<file path="src/rtl/pid_cfg_pkg.sv">
// -----------------------------------------------------------------------------
// pid_cfg_pkg
//   Shared definitions for the PID gain configuration controller:
//   register address map, controller FSM state encoding, default gain width
//   and an address-decode helper.
// -----------------------------------------------------------------------------
package pid_cfg_pkg;

    localparam int GAIN_W_DEF = 6;

    // Register address map seen by the I2C slave.
    localparam logic [7:0] ADDR_KP = 8'h00;
    localparam logic [7:0] ADDR_KI = 8'h01;
    localparam logic [7:0] ADDR_KD = 8'h02;

    typedef enum logic [1:0] {
        ST_IDLE   = 2'd0,  // nothing staged
        ST_ARMED  = 2'd1,  // shadow holds uncommitted gains, waiting for a safe tick
        ST_COMMIT = 2'd2   // new active gains just appeared
    } cfg_state_t;

    function automatic logic is_gain_addr(input logic [7:0] addr);
        return (addr == ADDR_KP) || (addr == ADDR_KI) || (addr == ADDR_KD);
    endfunction

endpackage

</file>
<file path="src/rtl/gain_shadow_reg.sv">
// -----------------------------------------------------------------------------
// gain_shadow_reg
//   One gain slot: a shadow register loaded by I2C writes, an active register
//   driven to the PID datapath, and a pending flag meaning "shadow not yet
//   committed". A commit copies shadow to active only when pending is set.
//   A load in the same cycle as a commit restages: the commit uses the old
//   shadow value and pending stays set for the new one.
// Ports
//   clk, rst_n  clock, asynchronous active-low reset
//   load        stage load_data into the shadow (already qualified by enable)
//   load_data   value to stage
//   commit      copy shadow to active if pending (already qualified by enable)
//   active      committed gain
//   pending     shadow differs from committed value
// -----------------------------------------------------------------------------
module gain_shadow_reg #(
    parameter int                  W    = 6,
    parameter logic [W-1:0]        INIT = '0
) (
    input  logic         clk,
    input  logic         rst_n,
    input  logic         load,
    input  logic [W-1:0] load_data,
    input  logic         commit,
    output logic [W-1:0] active,
    output logic         pending
);

    logic [W-1:0] shadow;

    // NOTE: state registers use non-blocking assignments so every register
    // samples the pre-edge values, which is what makes a same-cycle load and
    // commit pick up the old shadow.
    always_ff @(posedge clk or negedge rst_n) begin
        if (!rst_n) begin
            shadow  <= INIT;
            active  <= INIT;
            pending <= 1'b0;
        end else begin
            if (commit && pending) begin
                active <= shadow;
            end
            if (load) begin
                shadow  <= load_data;
                pending <= 1'b1;
            end else if (commit) begin
                pending <= 1'b0;
            end
        end
    end

endmodule

</file>
<file path="src/rtl/pid_gain_cfg_ctrl.sv">
// -----------------------------------------------------------------------------
// pid_gain_cfg_ctrl
//   Configuration controller between the I2C slave and the PID datapath.
//   Completed gain writes are staged into per-gain shadow registers and only
//   committed to the active gains at a PID sample tick while the datapath is
//   idle, so gains never change mid-computation. Also provides a registered
//   read-back of the active gains, a sticky stall error when a commit waits
//   too long, and a saturating count of writes to unmapped addresses.
// Optional feature
//   GAIN_CLAMP_EN  when defined, staged values are clamped to GAIN_MAX.
// Ports
//   clk, rst_n      clock, asynchronous active-low reset
//   ena             block enable; low holds all state and ignores strobes/ticks
//   wr_strobe       one-cycle pulse: one gain write complete
//   wr_addr/wr_data target register and value of that write
//   rd_addr         register selected for read-back
//   sample_tick     one-cycle pulse at the PID sample boundary
//   pid_busy        datapath mid-computation; commits are refused
//   err_clr         clears stall_err and addr_err_cnt
//   k_p, k_i, k_d   active gains
//   rd_data         active gain at rd_addr (one cycle later), 0 if unmapped
//   pending         {D,I,P} uncommitted flags
//   commit_pulse    high the cycle new active gains appear
//   stall_err       sticky: a commit waited longer than MAX_WAIT cycles
//   addr_err_cnt    saturating count of writes to unmapped addresses
// -----------------------------------------------------------------------------
module pid_gain_cfg_ctrl
    import pid_cfg_pkg::*;
#(
    parameter int                  GAIN_W   = GAIN_W_DEF,
    parameter logic [GAIN_W-1:0]   KP_INIT  = '0,
    parameter logic [GAIN_W-1:0]   KI_INIT  = '0,
    parameter logic [GAIN_W-1:0]   KD_INIT  = '0,
    parameter int                  MAX_WAIT = 1023,
    parameter logic [GAIN_W-1:0]   GAIN_MAX = '1
) (
    input  logic              clk,
    input  logic              rst_n,
    input  logic              ena,
    input  logic              wr_strobe,
    input  logic [7:0]        wr_addr,
    input  logic [GAIN_W-1:0] wr_data,
    input  logic [7:0]        rd_addr,
    input  logic              sample_tick,
    input  logic              pid_busy,
    input  logic              err_clr,
    output logic [GAIN_W-1:0] k_p,
    output logic [GAIN_W-1:0] k_i,
    output logic [GAIN_W-1:0] k_d,
    output logic [GAIN_W-1:0] rd_data,
    output logic [2:0]        pending,
    output logic              commit_pulse,
    output logic              stall_err,
    output logic [3:0]        addr_err_cnt
);

    localparam int                CNT_W    = (MAX_WAIT < 2) ? 1 : $clog2(MAX_WAIT + 1);
    localparam logic [CNT_W-1:0]  WAIT_LIM = CNT_W'(MAX_WAIT);

`ifdef GAIN_CLAMP_EN
    localparam bit CLAMP_EN = 1'b1;
`else
    localparam bit CLAMP_EN = 1'b0;
`endif

    cfg_state_t        state, state_next;
    logic [CNT_W-1:0]  wait_cnt;
    logic              wr_fire;
    logic              bad_wr;
    logic [2:0]        load_vec;
    logic              commit_en;
    logic [GAIN_W-1:0] staged_data;
    logic [GAIN_W-1:0] rd_mux;

    assign wr_fire  = ena && wr_strobe;
    assign bad_wr   = wr_fire && !is_gain_addr(wr_addr);
    assign load_vec = {wr_fire && (wr_addr == ADDR_KD),
                       wr_fire && (wr_addr == ADDR_KI),
                       wr_fire && (wr_addr == ADDR_KP)};

    // Commit is decided in ARMED; the active registers load on that same edge
    // so new gains are visible the cycle after the tick, while the FSM sits
    // in COMMIT for that cycle.
    assign commit_en = ena && (state == ST_ARMED) && sample_tick && !pid_busy;

    assign staged_data = (CLAMP_EN && (wr_data > GAIN_MAX)) ? GAIN_MAX : wr_data;

    gain_shadow_reg #(.W(GAIN_W), .INIT(KP_INIT)) u_kp (
        .clk(clk), .rst_n(rst_n), .load(load_vec[0]), .load_data(staged_data),
        .commit(commit_en), .active(k_p), .pending(pending[0])
    );

    gain_shadow_reg #(.W(GAIN_W), .INIT(KI_INIT)) u_ki (
        .clk(clk), .rst_n(rst_n), .load(load_vec[1]), .load_data(staged_data),
        .commit(commit_en), .active(k_i), .pending(pending[1])
    );

    gain_shadow_reg #(.W(GAIN_W), .INIT(KD_INIT)) u_kd (
        .clk(clk), .rst_n(rst_n), .load(load_vec[2]), .load_data(staged_data),
        .commit(commit_en), .active(k_d), .pending(pending[2])
    );

    // NOTE: every combinational output gets a default before the case so no
    // path leaves it unassigned and no latch is inferred.
    always_comb begin
        state_next = state;
        unique case (state)
            ST_IDLE:   if (|load_vec) state_next = ST_ARMED;
            ST_ARMED:  if (commit_en) state_next = ST_COMMIT;
            // Bits still pending here were restaged during the commit decision.
            ST_COMMIT: state_next = (|load_vec || |pending) ? ST_ARMED : ST_IDLE;
            default:   state_next = ST_IDLE;
        endcase
        if (!ena) state_next = state;
    end

    always_comb begin
        rd_mux = '0;
        case (rd_addr)
            ADDR_KP: rd_mux = k_p;
            ADDR_KI: rd_mux = k_i;
            ADDR_KD: rd_mux = k_d;
            default: rd_mux = '0;
        endcase
    end

    always_ff @(posedge clk or negedge rst_n) begin
        if (!rst_n) begin
            state        <= ST_IDLE;
            wait_cnt     <= '0;
            stall_err    <= 1'b0;
            addr_err_cnt <= '0;
            commit_pulse <= 1'b0;
            rd_data      <= '0;
        end else if (ena) begin
            state        <= state_next;
            commit_pulse <= commit_en;
            rd_data      <= rd_mux;

            // Counts time spent ARMED; saturates at the limit since the
            // error is sticky and no forced commit happens.
            if (state != ST_ARMED) begin
                wait_cnt <= '0;
            end else if (wait_cnt != WAIT_LIM) begin
                wait_cnt <= wait_cnt + 1'b1;
            end

            if (err_clr) begin
                stall_err <= 1'b0;
            end else if ((state == ST_ARMED) && (wait_cnt == WAIT_LIM)) begin
                stall_err <= 1'b1;
            end

            if (err_clr) begin
                addr_err_cnt <= '0;
            end else if (bad_wr && (addr_err_cnt != 4'hF)) begin
                addr_err_cnt <= addr_err_cnt + 4'd1;
            end
        end else begin
            // A pulse must not stretch while the block is disabled.
            commit_pulse <= 1'b0;
        end
    end

endmodule
</file>
<file path="config.mk">
export PLATFORM = ihp-sg13g2
export DESIGN_NAME = pid_gain_cfg_ctrl
export DESIGN_NICKNAME = d
export VERILOG_FILES = /design/src/rtl/pid_cfg_pkg.sv /design/src/rtl/gain_shadow_reg.sv /design/src/rtl/pid_gain_cfg_ctrl.sv
export SDC_FILE = /design/constraint.sdc
export NUM_CORES = 1
export LEC_CHECK = 0
export ABC_CLOCK_PERIOD_IN_PS = 1340
export BUFFER_PORTS_ARGS = -buffer_cell sg13g2_buf_4
export CORE_MARGIN = 20
export CORE_UTILIZATION = 54
export CTS_CLUSTER_DIAMETER = 200
export DETAILED_ROUTE_END_ITERATION = 12
export GPL_TIMING_DRIVEN = 1
export PLACE_DENSITY_LB_ADDON = 0.08
export SETUP_SLACK_MARGIN = 0.2
export SLEW_MARGIN = 20
export SYNTH_ARGS = -nofsm -noshare
export SYNTH_HDL_FRONTEND = slang
export SYNTH_SLANG_ARGS = --single-unit
</file>
<file path="constraint.sdc">
create_clock -name clk -period 1.34 [get_ports clk]
set_input_delay 0.268 -clock clk [delete_from_list [all_inputs] [get_ports clk]]
set_output_delay 0.268 -clock clk [all_outputs]
set_load 0.005 [all_outputs]
</file>
<file path="ihp-sg13g2_excerpts/config.mk">
# Some lines of ihp-sg13g2/config.mk
# A value set with ?= is a default, which the design's own settings replace.
export DONT_USE_CELLS += \
sg13g2_lgcp_1 \
sg13g2_sighold \
sg13g2_slgcp_1 \
sg13g2_dfrbp_2
export IO_PLACER_V ?= Metal2
export IO_PLACER_H ?= Metal3
export CORE_MARGIN ?= 17.5
export PLACE_DENSITY ?= 0.65
export MIN_ROUTING_LAYER    ?= Metal2
export MAX_ROUTING_LAYER    ?= Metal5
</file>
<file path="ihp-sg13g2_excerpts/tech.lef">
# Some lines of ihp-sg13g2/lef/sg13g2_tech.lef
LAYER Metal2
  TYPE ROUTING ;
  DIRECTION VERTICAL ;
  PITCH 0.48 ;
  WIDTH 0.20 ;
END Metal2
LAYER Metal3
  TYPE ROUTING ;
  DIRECTION HORIZONTAL ;
  PITCH 0.42 ;
  WIDTH 0.20 ;
END Metal3
LAYER Metal4
  TYPE ROUTING ;
  DIRECTION VERTICAL ;
  PITCH 0.48 ;
  WIDTH 0.20 ;
END Metal4
LAYER Metal5
  TYPE ROUTING ;
  DIRECTION HORIZONTAL ;
  PITCH 0.42 ;
  WIDTH 0.20 ;
END Metal5
# Some lines of ihp-sg13g2/lef/sg13g2_stdcell.lef
SITE CoreSite
  CLASS CORE ;
  SIZE 0.48 BY 3.78 ;
END CoreSite
</file>
<file path="ihp-sg13g2_excerpts/setRC.tcl">
# Some lines of ihp-sg13g2/setRC.tcl
# Resistance in kohm and capacitance in pF, per um of wire. Final timing uses extracted values instead.
set_layer_rc -layer Metal2 -resistance 2.53519E-03 -capacitance 1.69121E-04
set_layer_rc -layer Metal3 -resistance 1.54329E-03 -capacitance 1.82832E-04
set_layer_rc -layer Metal4 -resistance 6.31424E-04 -capacitance 1.66454E-04
set_layer_rc -layer Metal5 -resistance 6.84051E-04 -capacitance 8.57431E-05
set_wire_rc -signal -resistance 2.07259E-03 -capacitance 1.73072E-04
set_wire_rc -clock -resistance 2.48603E-03 -capacitance 1.44812E-04
</file>
<file path="ihp-sg13g2_excerpts/cells.lib">
/* Excerpt of the cell library that the flow read, with its values unchanged. Cells: for some kinds
   of gate, the type with the most instances after synthesis of run 1. It also covers part of the
   worst setup path after layout of run 1. Some of that path's arcs have their delay table, with
   only the index points near the path's slews and loads. Everything else is left out. */
/* ihp-sg13g2/lib/sg13g2_stdcell_typ_1p20V_25C.lib */
library (sg13g2_stdcell_typ_1p20V_25C) {
  delay_model : table_lookup;
  capacitive_load_unit (1,pf);
  leakage_power_unit : "1pW";
  time_unit : "1ns";
  voltage_unit : "1V";
  nom_temperature : 25;
  nom_voltage : 1.2;
  operating_conditions (sg13g2_stdcell_typ_1p20V_25C) {
    process : 1;
    temperature : 25;
    voltage : 1.2;
  }
  lu_table_template (TIMING_DELAY_7x7ds1) {
    variable_1 : input_net_transition;
    variable_2 : total_output_net_capacitance;
  }
  cell (sg13g2_buf_2) {
    area : 9.072;
    pin (X) {
      direction : "output";
      function : "A";
      timing () {
        related_pin : "A";
        timing_sense : positive_unate;
        timing_type : combinational;
        cell_fall (TIMING_DELAY_7x7ds1) {
          index_1 ("0.0186, 0.0966, 0.174");
          index_2 ("0.001, 0.0468, 0.078");
          values ( \
            "0.0610477, 0.122568, 0.157706", \
            "0.0973287, 0.160149, 0.195372", \
            "0.121182, 0.185907, 0.221283" \
          );
        }
      }
    }
    pin (A) {
      direction : "input";
      capacitance : 0.00261926;
    }
  }
  cell (sg13g2_dfrbpq_1) {
    area : 48.9888;
    cell_leakage_power : 510.516;
    pin (Q) {
      direction : "output";
      function : "IQ";
    }
    pin (CLK) {
      direction : "input";
      capacitance : 0.00276968;
    }
    pin (D) {
      direction : "input";
      capacitance : 0.00141962;
    }
    pin (RESET_B) {
      direction : "input";
      capacitance : 0.00508666;
    }
    ff (IQ,IQN) {
      clear : "RESET_B'";
      clocked_on : "CLK";
      next_state : "D";
    }
  }
  cell (sg13g2_dfrbpq_2) {
    area : 50.8032;
    pin (Q) {
      direction : "output";
      function : "IQ";
      timing () {
        related_pin : "CLK";
        timing_sense : non_unate;
        timing_type : rising_edge;
        cell_rise (TIMING_DELAY_7x7ds1) {
          index_1 ("0.0186, 0.0966");
          index_2 ("0.001, 0.0468");
          values ( \
            "0.167479, 0.239245", \
            "0.205028, 0.276785" \
          );
        }
      }
    }
    pin (CLK) {
      direction : "input";
      capacitance : 0.00277906;
    }
    pin (D) {
      direction : "input";
      capacitance : 0.00142328;
    }
    pin (RESET_B) {
      direction : "input";
      capacitance : 0.00513072;
    }
    ff (IQ,IQN) {
      clear : "RESET_B'";
      clocked_on : "CLK";
      next_state : "D";
    }
  }
  cell (sg13g2_mux2_1) {
    area : 18.144;
    cell_leakage_power : 246.339;
    pin (X) {
      direction : "output";
      function : "(!S*A0)+(S*A1)";
    }
    pin (A0) {
      direction : "input";
      capacitance : 0.00278055;
    }
    pin (A1) {
      direction : "input";
      capacitance : 0.00288461;
    }
    pin (S) {
      direction : "input";
      capacitance : 0.00505031;
    }
  }
  cell (sg13g2_nand4_1) {
    area : 10.8864;
    pin (Y) {
      direction : "output";
      function : "!(A*B*C*D)";
      timing () {
        related_pin : "A";
        timing_sense : negative_unate;
        timing_type : combinational;
        cell_fall (TIMING_DELAY_7x7ds1) {
          index_1 ("0.0186, 0.0966");
          index_2 ("0.001, 0.0234, 0.039");
          values ( \
            "0.0571422, 0.23621, 0.358715", \
            "0.0832838, 0.269501, 0.392465" \
          );
        }
      }
    }
    pin (A) {
      direction : "input";
      capacitance : 0.00287103;
    }
    pin (B) {
      direction : "input";
      capacitance : 0.00301034;
    }
    pin (C) {
      direction : "input";
      capacitance : 0.00302907;
    }
    pin (D) {
      direction : "input";
      capacitance : 0.00299934;
    }
  }
  cell (sg13g2_nor2b_2) {
    area : 12.7008;
    pin (Y) {
      direction : "output";
      function : "!(A+!B_N)";
      timing () {
        related_pin : "B_N";
        timing_sense : positive_unate;
        timing_type : combinational;
        cell_rise (TIMING_DELAY_7x7ds1) {
          index_1 ("0.0186, 0.0966");
          index_2 ("0.001, 0.0468");
          values ( \
            "0.0785573, 0.213982", \
            "0.116584, 0.252127" \
          );
        }
      }
    }
    pin (A) {
      direction : "input";
      capacitance : 0.00567165;
    }
    pin (B_N) {
      direction : "input";
      capacitance : 0.00268047;
    }
  }
  cell (sg13g2_o21ai_1) {
    area : 9.072;
    cell_leakage_power : 126.64;
    pin (Y) {
      direction : "output";
      function : "!((A1+A2)*B1)";
    }
    pin (A1) {
      direction : "input";
      capacitance : 0.00337155;
    }
    pin (A2) {
      direction : "input";
      capacitance : 0.0033406;
    }
    pin (B1) {
      direction : "input";
      capacitance : 0.00320963;
    }
  }
}
</file>
* Word-level counts from Yosys, hierarchy flattened *
Index checks and enable logic that the tools add are counted.

storage, ports and cells
  register bits after elaboration = 63
  input bits = 29
  logic and storage cells = 78

operators by class
  $add $sub $neg = 2
  equal/unequal tests = 12
  muxes and demuxes = 16
  reduce and logical (&&, ||, !) cells = 33

operator list
  cell                   number
  $mux 10                2
  $pmux 6 s3             1
  $eq 8x1->1 const B     2
  $eq 8x2->1 const B     2
  $logic_not 8->1        2
  $logic_and 1x1->1      13
  $reduce_bool 2->1      6
  $add 10x1->10 const B  1
  $eq 10x10->1 const B   1
  $ne 10x10->1 const B   1
  $mux 1                 8
  $mux 4                 2
  $pmux 2 s3             1
  $reduce_and 2->1       3
  $reduce_or 3->1        2
  $add 4x1->4 const B    1
  $mux 2                 2
  $ne 2x2->1 const B     2
  $ne 4x4->1 const B     1
  $logic_or 1x1->1       3
  $reduce_and 3->1       1
  $eq 2x1->1 const B     1
  $eq 2x2->1 const B     1
  $logic_not 1->1        2
  other kinds (2)        2

* Depth between registers and ports, before layout *
Gate-level depths: netlist of run 1.

  depth in word-level cells = 8
  depth in mapped cells = 6

* Hierarchy *
From an unflattened synthesis of run 1, not the netlist that was laid out.

unflattened totals
  cells, all modules = 241
  area, all modules = 5,112.7 um^2

by module, submodules not included
  module             instances  cells an instance  area each (um^2)  sequential area each (um^2)
  gain_shadow_reg    3          29                 898.1             636.9
  pid_gain_cfg_ctrl  1          154                2,418.3           1,175.7

* Worst setup path after synthesis of run 1 *
OpenSTA, ideal clock, no wires.

  path type = flip-flop to flip-flop
  from = register wait_cnt[0]
  to = register wait_cnt[5]
  setup time = 0.117 ns
  arrival = 1.069 ns
  data required time = 1.223 ns
  setup slack = 0.155 ns
  cell stages (with the launch flop) = 7
  path buffers = 1
  period minus slack after synthesis = 1.185 ns
  cells stage by stage = dfrbpq_1 and3_1 buf_8 nand4_1 o21ai_1 a21o_1 a21o_1

between the ends
  word-level cells in the longest chain between the ends = 3

RTL lines
  what                                           line                                                RTL
  start, declared                                pid_gain_cfg_ctrl.sv:67                             logic [CNT_W-1:0] wait_cnt;
  start signal, assigned                         pid_gain_cfg_ctrl.sv:145                            wait_cnt <= wait_cnt + 1'b1;
  $add 10x1->10 or $ne 10x10->1 (tied branches)  pid_gain_cfg_ctrl.sv:145, pid_gain_cfg_ctrl.sv:144
  $mux 10 or $reduce_bool 2->1 (tied branches)   -
  $mux 10 or $reduce_and 2->1 (tied branches)    -

Parallel ways exist; a longest one is shown, timed or not. The select of a mux whose other input is x is not followed.
A chain may end at the register's enable or synchronous reset.

* Final worst setup path of run 1 *
  from = register state[0]
  to = register u_kd.active[3]

between the ends
  word-level cells in the longest chain between the ends = 5

RTL lines
  what                            line                      RTL
  start, declared                 pid_gain_cfg_ctrl.sv:66   cfg_state_t state, state_next;
  start signal, assigned          pid_gain_cfg_ctrl.sv:136  state <= state_next;
  $eq 2x1->1                      pid_gain_cfg_ctrl.sv:84   assign commit_en = ena && (state == ST_ARMED) && sample_tick && !pid_busy;
  $logic_and 1x1->1 (3 in a row)  pid_gain_cfg_ctrl.sv:84
  $logic_and 1x1->1               gain_shadow_reg.sv:40     if (commit && pending) begin
  end signal, assigned            gain_shadow_reg.sv:41     active <= shadow;
  end, declared                   gain_shadow_reg.sv:25     output logic [W-1:0] active,

No other way between the ends.

* The excerpt's cells in the synthesized netlist of run 1 *
instances and area
  library cell      number  area (um^2)
  dfrbpq_1          63      3,086.3
  mux2_1            42      762.0
  o21ai_1           22      199.6
  nand4_1           4       43.5
  nor2b_2           1       12.7
  other types (20)  106     974.0
  all cells         238     5,078.2

* Cell delays on the worst setup path of the routed design of run 1 *
Extracted parasitics: loads include the wires, and delays are computed at the effective capacitance, not at the whole load.

launch
  path type = flip-flop to flip-flop
  clock arrival at the launching flip-flop = 0.3279 ns

arc by arc
  library cell  arc       edges         input wire delay (ns)  slew at the input (ns)  fanout  output load (pF)  arc delay (ns)
  dfrbpq_2      CLK -> Q  rise -> rise  0.0000                 0.0323                  4       0.0158            0.1972
  nor2b_2       B_N -> Y  rise -> rise  0.0002                 0.0450                  4       0.0178            0.1409
  nand4_1       A -> Y    rise -> fall  0.0002                 0.0930                  1       0.0036            0.1034
  buf_2         A -> X    fall -> fall  0.0000                 0.0861                  5       0.0293            0.1308
  nor2_2        B -> Y    fall -> rise  0.0005                 0.0579                  2       0.0213            0.1094
  buf_8         A -> X    rise -> rise  0.0001                 0.1070                  3       0.0263            0.1070
  mux2_1        S -> X    rise -> fall  0.0005                 0.0300                  1       0.0037            0.1515

end of the path
  arrival = 1.2697 ns
  data required time = 1.5512 ns
  setup slack = 0.2815 ns

==> results.sh, run 1 <==
export IMPL_tritoncts="built"
export IMPL_tns_ns=0
export IMPL_root_buffer="buf_4"
export IMPL_finalMaxSlewViolations=0
export IMPL_clk_pin_slew_worst_paths_ns=0.03
export IMPL_die_w_um=137
export IMPL_grt_setup_unrepaired="false"
export IMPL_path_max_fanout=5
export IMPL_slowest_stage="dfrbpq_2"
export IMPL_avgSynthCellArea_um2=21.3
export IMPL_p_leak_nw=188
export IMPL_nNetsFinal=369
export IMPL_antenna_found_initial=0
export IMPL_placementRows=24
export IMPL_core_mm2=0.00875
export IMPL_yosysMostFrequentCell="dfrbpq_1"
export IMPL_synth_area_top_cells="dfrbpq_1, mux2_1, o21ai_1"
export IMPL_synthFlopType="dfrbpq_1"
export IMPL_synth_warnings=1
export IMPL_max_stage_delay_ns=0.20
export IMPL_dp_hpwl_um=7370
export IMPL_violations="fanout limit"
export IMPL_die_h_um=137
export IMPL_use_metal4_pct=0.0489
export IMPL_clock_skew_ns=0.00593
export IMPL_grt_pass1_wl_um=14800
export IMPL_io_buffers=61
export IMPL_ys_seq_area_share_pct=60.8
export IMPL_clk_latency_ns=0.33
export IMPL_synth_top_area_share_pct=60.8
export IMPL_n_antenna_cell=0
export IMPL_drt_pass1_iterations=4
export IMPL_finalHoldViolations=0
export IMPL_syn2layout_area_growth_pct=32.2
export IMPL_cp_required_ns=1.55
export IMPL_hp_class="in -> reg"
export IMPL_h_tree_depth=4
export IMPL_grt_max_degree=17
export IMPL_power_density_mw_per_mm2=722
export IMPL_die_area_mm2=0.0188
export IMPL_boundaryPins=62
export IMPL_cts_buffers_inserted=17
export IMPL_min_period_ns=1.06
export IMPL_routed_wl_um=9850
export IMPL_netlist_area_mm2=0.00508
export IMPL_ys_top_cells_by_count="dfrbpq_1, mux2_1, o21ai_1"
export IMPL_utilization_pct=76.7
export IMPL_clock_fmax_ghz=0.945
export IMPL_cts_path_max_buffers=2
export IMPL_dr_first_iter_drc_count=125
export IMPL_synth_top_cell_by_area="dfrbpq_1"
export IMPL_grt_util_metal3_pct=12.9
export IMPL_syn_nets=267
export IMPL_well_tap_count=0
export IMPL_vias=2099
export IMPL_min_period_over_period_pct=79.0
export IMPL_startpoint_type="flop"
export IMPL_max_cap_violations=0
export IMPL_drc=0
export IMPL_ir_drop_mv=5.69
export IMPL_yosysUniqueCellTypes=25
export IMPL_worst_setup_path_end_kind="flop"
export IMPL_synthCells=238
export IMPL_path_cells="nor2b_2, nand4_1, buf_2, nor2_2, buf_8, mux2_1"
export IMPL_grtUsagemetal2_pct=16.2
export IMPL_viasPerCell=5.95
export IMPL_status="finished with violations"
export IMPL_grt_pass1_vias=2137
export IMPL_start_util_pct=58.0
export IMPL_drive_gt1_share_pct=29.2
export IMPL_ant_nets=0
export IMPL_setup_viol=0
export IMPL_arrival_ns=1.27
export IMPL_fanout_violations=1
export IMPL_grt_overflow=0
export IMPL_groute_usage_overall_pct=7.21
export IMPL_max_slew_margin_pct=87.0
export IMPL_drt_wirelength_per_cell_um=27.9
export IMPL_busiest_layer="Metal2"
export IMPL_tightestPinTransition_ns=0.326
export IMPL_place_congestion=0.562
export IMPL_ys_ff_latch=63
export IMPL_clkSinkCount=63
export IMPL_path_class="reg -> reg"
## cells in the final DEF, fill, tap and decap left out, drive strengths merged, types with 3 or more instances in the layout
master	count
a21oi	10
nand4	4
a21o	6
dfrbpq	63
nand2	15
nor2	14
o21ai	22
mux2	42
and3	3
nand2b	3
a22oi	8
buf	124
nand3b	5
nor3	4
inv	12
nand3	8
## metrics by stage
| step | power [mW] | instances | instance area, um2 | hold slack (ns) | setup slack, ns |
|---|---|---|---|---|---|
| after floorplan | 3.02 | 238 | 5090 | 0.276 | 0.205 |
| after detailed placement | 3.26 | 313 | 6080 | 0.285 | 0.0569 |
| final | 4.85 | 353 | 6720 | 0.111 | 0.282 |
| after CTS | 4.83 | 349 | 6650 | 0.103 | 0.218 |
| after global placement | 3.25 | 313 | 6080 | 0.282 | 0.0735 |
| after global routing | 4.99 | 353 | 6720 | 0.0951 | 0.218 |
## power by group
group | total [mW] | switching [mW] | internal (mW)
registers | 2.80 | 0.0724 | 2.73
logic | 0.483 | 0.233 | 0.250
clock network | 1.57 | 0.548 | 1.02
## layer usage
metal,vias up,wire (um)
Metal4,0,181
Metal5,-,0
Metal3,38,4910
Metal2,943,4760
Metal1,1118,-
## critical path: cells and delay by family, from the launching register on
kind                   cells  cell delay, ns
buffers and inverters      2            0.24
flip-flops                 1            0.20
multiplexers               1            0.15
AND/OR/NAND/NOR            3            0.35
## sequential cells by signal, summed over array words and instances, names as in the netlist, 6 cells and up
name	cells
u_ki.shadow	6
u_kp.shadow	6
u_kd.shadow	6
u_kp.active	6
u_kd.active	6
wait_cnt	10
u_ki.active	6
rd_data	6
## final cells by class
cell class,instances,area [um2]
timing repair buffer,93,1210
clock buffer,31,494
multi-input combinational,154,1850
sequential,63,3100
clock inverter,1,5.44
fill,329,2040
inverter,11,59.9
## what timing repair did
action / CTS / global route
gates resized for setup: 1 / 8
hold endpoints to repair: 0 / 0
pin swaps: 3 / 7
setup endpoints to repair: 20 / 25
setup buffers: 4 / 4
hold buffers: 0 / 0
cloned: 0 / 0
## path summary, 6_finish.rpt
check / from / end / slack (ns) / cells after the start
worst max-delay path: state[0] / u_kd.active[3] / 0.28 / 6
worst min-delay path: err_clr / addr_err_cnt[2] / 0.11 / 2
worst max register to register: state[0] / u_kd.active[3] / 0.28 / 6
worst min register to register: state[0] / state[0] / 0.29 / 1
max in group asynchronous: rst_n / addr_err_cnt[2] / 0.79 / 3
min in group asynchronous: rst_n / rd_data[2] / 0.14 / 1
## logic make-up (layout without fill, tap and decap cells)
group | Yosys count | after routing | share of synthesized area, %
AOI/OAI and AO/OA | 47 | 47 | 9.21
xor gates and xnor gates | 2 | 2 | 0.572
buffers and inverters | 21 | 136 | 2.93
DFF | 63 | 63 | 60.8
muxes | 42 | 42 | 15.0
and+or+nand+nor | 63 | 63 | 11.5
No activity file was read; power rests on OpenSTA's default activity.
==> run 2, diff against run 1 <==
--- a/config.mk
+++ b/config.mk
@@ -5,10 +5,11 @@
 export SDC_FILE = /design/constraint.sdc
 export NUM_CORES = 1
 export LEC_CHECK = 0
-export ABC_CLOCK_PERIOD_IN_PS = 1340
+export ABC_AREA = 1
+export ABC_CLOCK_PERIOD_IN_PS = 900
 export BUFFER_PORTS_ARGS = -buffer_cell sg13g2_buf_4
 export CORE_MARGIN = 20
-export CORE_UTILIZATION = 54
+export CORE_UTILIZATION = 50
 export CTS_CLUSTER_DIAMETER = 200
 export DETAILED_ROUTE_END_ITERATION = 12
 export GPL_TIMING_DRIVEN = 1
==> constraint.sdc (replaced) <==
create_clock -name clk -period 0.9 [get_ports clk]
set_input_delay 0.18 -clock clk [delete_from_list [all_inputs] [get_ports clk]]
set_output_delay 0.18 -clock clk [all_outputs]
set_load 0.005 [all_outputs]
==> run 2 against run 1 <==
  * The run ends with fanout limit, setup timing unresolved
  * Worst hold slack lost 0.061 ns
  * Clock power grew 50%
  * Cell count rose by 54%
  * Register-to-register slack got worse by 0.48 ns
  * Clock skew is 0.0013 ns higher
  * Clock-buffer cell count unchanged
==> results.sh, run 2 <==
export IMPL_mostFrequentLayoutCells="buf_1, buf_8, inv_1, dfrbpq_2, nand2_1"
export IMPL_final_common_cell="buf_1"
export IMPL_antenna_found_initial=0
export IMPL_tns_ns=-3.38
export IMPL_power_density_mw_per_mm2=888
export IMPL_worst_setup_path_end_kind="flop"
export IMPL_path_class="reg -> reg"
export IMPL_ys_seq_area_share_pct=58.3
export IMPL_ant_nets=0
export IMPL_root_buffer="buf_4"
export IMPL_io_buffers=61
export IMPL_whs_ns=0.0497
export IMPL_clkSinkCount=63
export IMPL_start_util_pct=52.7
export IMPL_violations="fanout limit, setup timing"
export IMPL_path_max_fanout=3
export IMPL_yosysMostFrequentCell="dfrbpq_1"
export IMPL_grt_setup_unrepaired="true"
export IMPL_syn2layout_area_growth_pct=61.3
export IMPL_clk_latency_ns=0.34
export IMPL_largest_reg_flops=10
export IMPL_drt_wirelength_per_cell_um=25.1
export IMPL_drt_metal2_wl_um=7400
export IMPL_tightestPinTransition_ns=0.242
export IMPL_dr_wl_metal3_um=5720
export IMPL_startpoint_type="flop"
export IMPL_groute_usage_overall_pct=8.73
export IMPL_cts_buffers_inserted=17
export IMPL_finalMaxSlewViolations=0
export IMPL_min_period_ns=1.10
export IMPL_wl_metal4_um=542
export IMPL_die_h_um=143
export IMPL_grt_pass1_vias=3013
export IMPL_die_w_um=143
export IMPL_avgSynthCellArea_um2=15.8
export IMPL_tritoncts="built"
export IMPL_fillers=341
export IMPL_boundaryPins=62
export IMPL_ir_drop_mv=7.66
export IMPL_ys_ff_latch=63
export IMPL_drt_pass1_iterations=4
export IMPL_nNetsFinal=561
export IMPL_grt_max_degree=17
export IMPL_syn_nets=363
export IMPL_n_antenna_cell=0
export IMPL_p_leak_nw=186
export IMPL_arrival_ns=1.31
export IMPL_synth_area_top_cells="dfrbpq_1, nand2_1, nor2_1"
export IMPL_dr_first_iter_drc_count=224
export IMPL_ys_top_cells_by_count="dfrbpq_1, nand2_1, inv_1"
export IMPL_netlist_area_mm2=0.00529
export IMPL_hp_class="in -> reg"
export IMPL_clock_fmax_ghz=0.911
export IMPL_well_tap_count=0
export IMPL_h_tree_depth=4
export IMPL_synth_warnings=1
export IMPL_regMostFlops="wait_cnt"
export IMPL_top_layer="Metal4"
export IMPL_clock_skew_ns=0.00726
export IMPL_max_cap_violations=0
export IMPL_regArea_mm2=0.00316
export IMPL_cts_path_max_buffers=2
export IMPL_finalHoldViolations=0
export IMPL_drc=0
export IMPL_dpl_cell_count=457
export IMPL_routed_wl_um=13700
export IMPL_yosysUniqueCellTypes=21
export IMPL_placementRows=26
export IMPL_clk_pin_slew_worst_paths_ns=0.03
export IMPL_place_congestion=0.512
export IMPL_fanout_violations=1
export IMPL_max_slew_margin_pct=90.4
export IMPL_die_area_mm2=0.0204
export IMPL_setup_viol=32
export IMPL_status="finished with violations"
export IMPL_synthCells=334
export IMPL_cp_required_ns=1.11
export IMPL_synth_top_cell_by_area="dfrbpq_1"
export IMPL_min_period_over_period_pct=122
export IMPL_vias=3038
export IMPL_synth_top_area_share_pct=58.3
export IMPL_multi_input_area_mm2=0.00212
export IMPL_viasPerCell=5.57
export IMPL_dp_hpwl_um=8450
export IMPL_synthFlopType="dfrbpq_1"
export IMPL_worst_slack_ns=-0.197
export IMPL_core_mm2=0.0100
export IMPL_grt_pass1_wl_um=19600
export IMPL_grt_overflow=0
export IMPL_drive_gt1_share_pct=44.0
export IMPL_instances_no_fill=545
[run 2: final cells by class]
| class | instances | share of cell area [%] |
|---|---|---|
| clock buffers | 31 | 5.78 |
| clock inverters | 1 | 0.0638 |
| inverters | 49 | 3.40 |
| multi-input cells | 211 | 24.9 |
| flip-flops and latches | 63 | 37.0 |
| repair buffers | 190 | 28.9 |
[run 2: metal layers]
metal   up-vias  track usage, %
Metal5        -               0
Metal4        0               0
Metal3       97            13.6
Metal2     1407            22.4
Metal1     1534               -
[run 2: cell families (layout without fill, tap and decap cells)]
| logic type | after synthesis | after routing | share of synthesized area, % |
|---|---|---|---|
| simple gates | 148 | 148 | 22.6 |
| flops | 63 | 63 | 58.3 |
| buf+inv | 60 | 271 | 7.17 |
| compound gates | 57 | 57 | 9.81 |
| mux | 6 | 6 | 2.06 |
[run 2: stage by stage]
step                      setup WS [ns]  instance area, um2  util (%)  power [mW]
after floorplan                  -0.128                5480         -        4.30
after global placement           -0.115                6870      68.4        4.73
after detailed placement         -0.172                6870      68.4        4.75
after CTS                        -0.171                8100      80.6        7.41
after global routing             -0.292                8530      84.9        7.83
final                            -0.197                8530      84.9        7.58
[run 2: what timing repair did]
action | 4_1_cts | 5_1_grt
hold buffers | 0 | 0
setup buffers | 42 | 14
gates resized for setup | 81 | 64
endpoints found under the setup margin | 72 | 84
pin swaps | 13 | 23
[run 2: path summary, 6_finish.rpt]
path,start,endpoint,slack (ns),depth (start not counted)
setup / recovery,wait_cnt[0],wait_cnt[5],-0.20,9
hold / removal,wr_data[4],u_kp.shadow[4],0.05,3
setup reg to reg,wait_cnt[0],wait_cnt[5],-0.20,9
hold reg to reg,u_kp.shadow[2],u_kp.shadow[2],0.29,2
max in group asynchronous,rst_n,u_ki.active[5],0.55,3
min in group asynchronous,rst_n,u_kp.active[4],0.06,1
[run 2: power by group]
group | switching (mW) | internal [mW] | total (mW)
clock | 0.848 | 1.52 | 2.36
sequential | 0.120 | 4.04 | 4.16
combinational | 0.390 | 0.659 | 1.05
[run 2: worst max-delay path, stage by stage (launching register included)]
cell      delay, ns
dfrbpq_2       0.20
nand2_2        0.07
nor3_2         0.09
nand3_1        0.12
nor3_2         0.10
nand3_1        0.14
nand2_2        0.07
buf_2          0.10
nand2_1        0.05
nand2_1        0.03
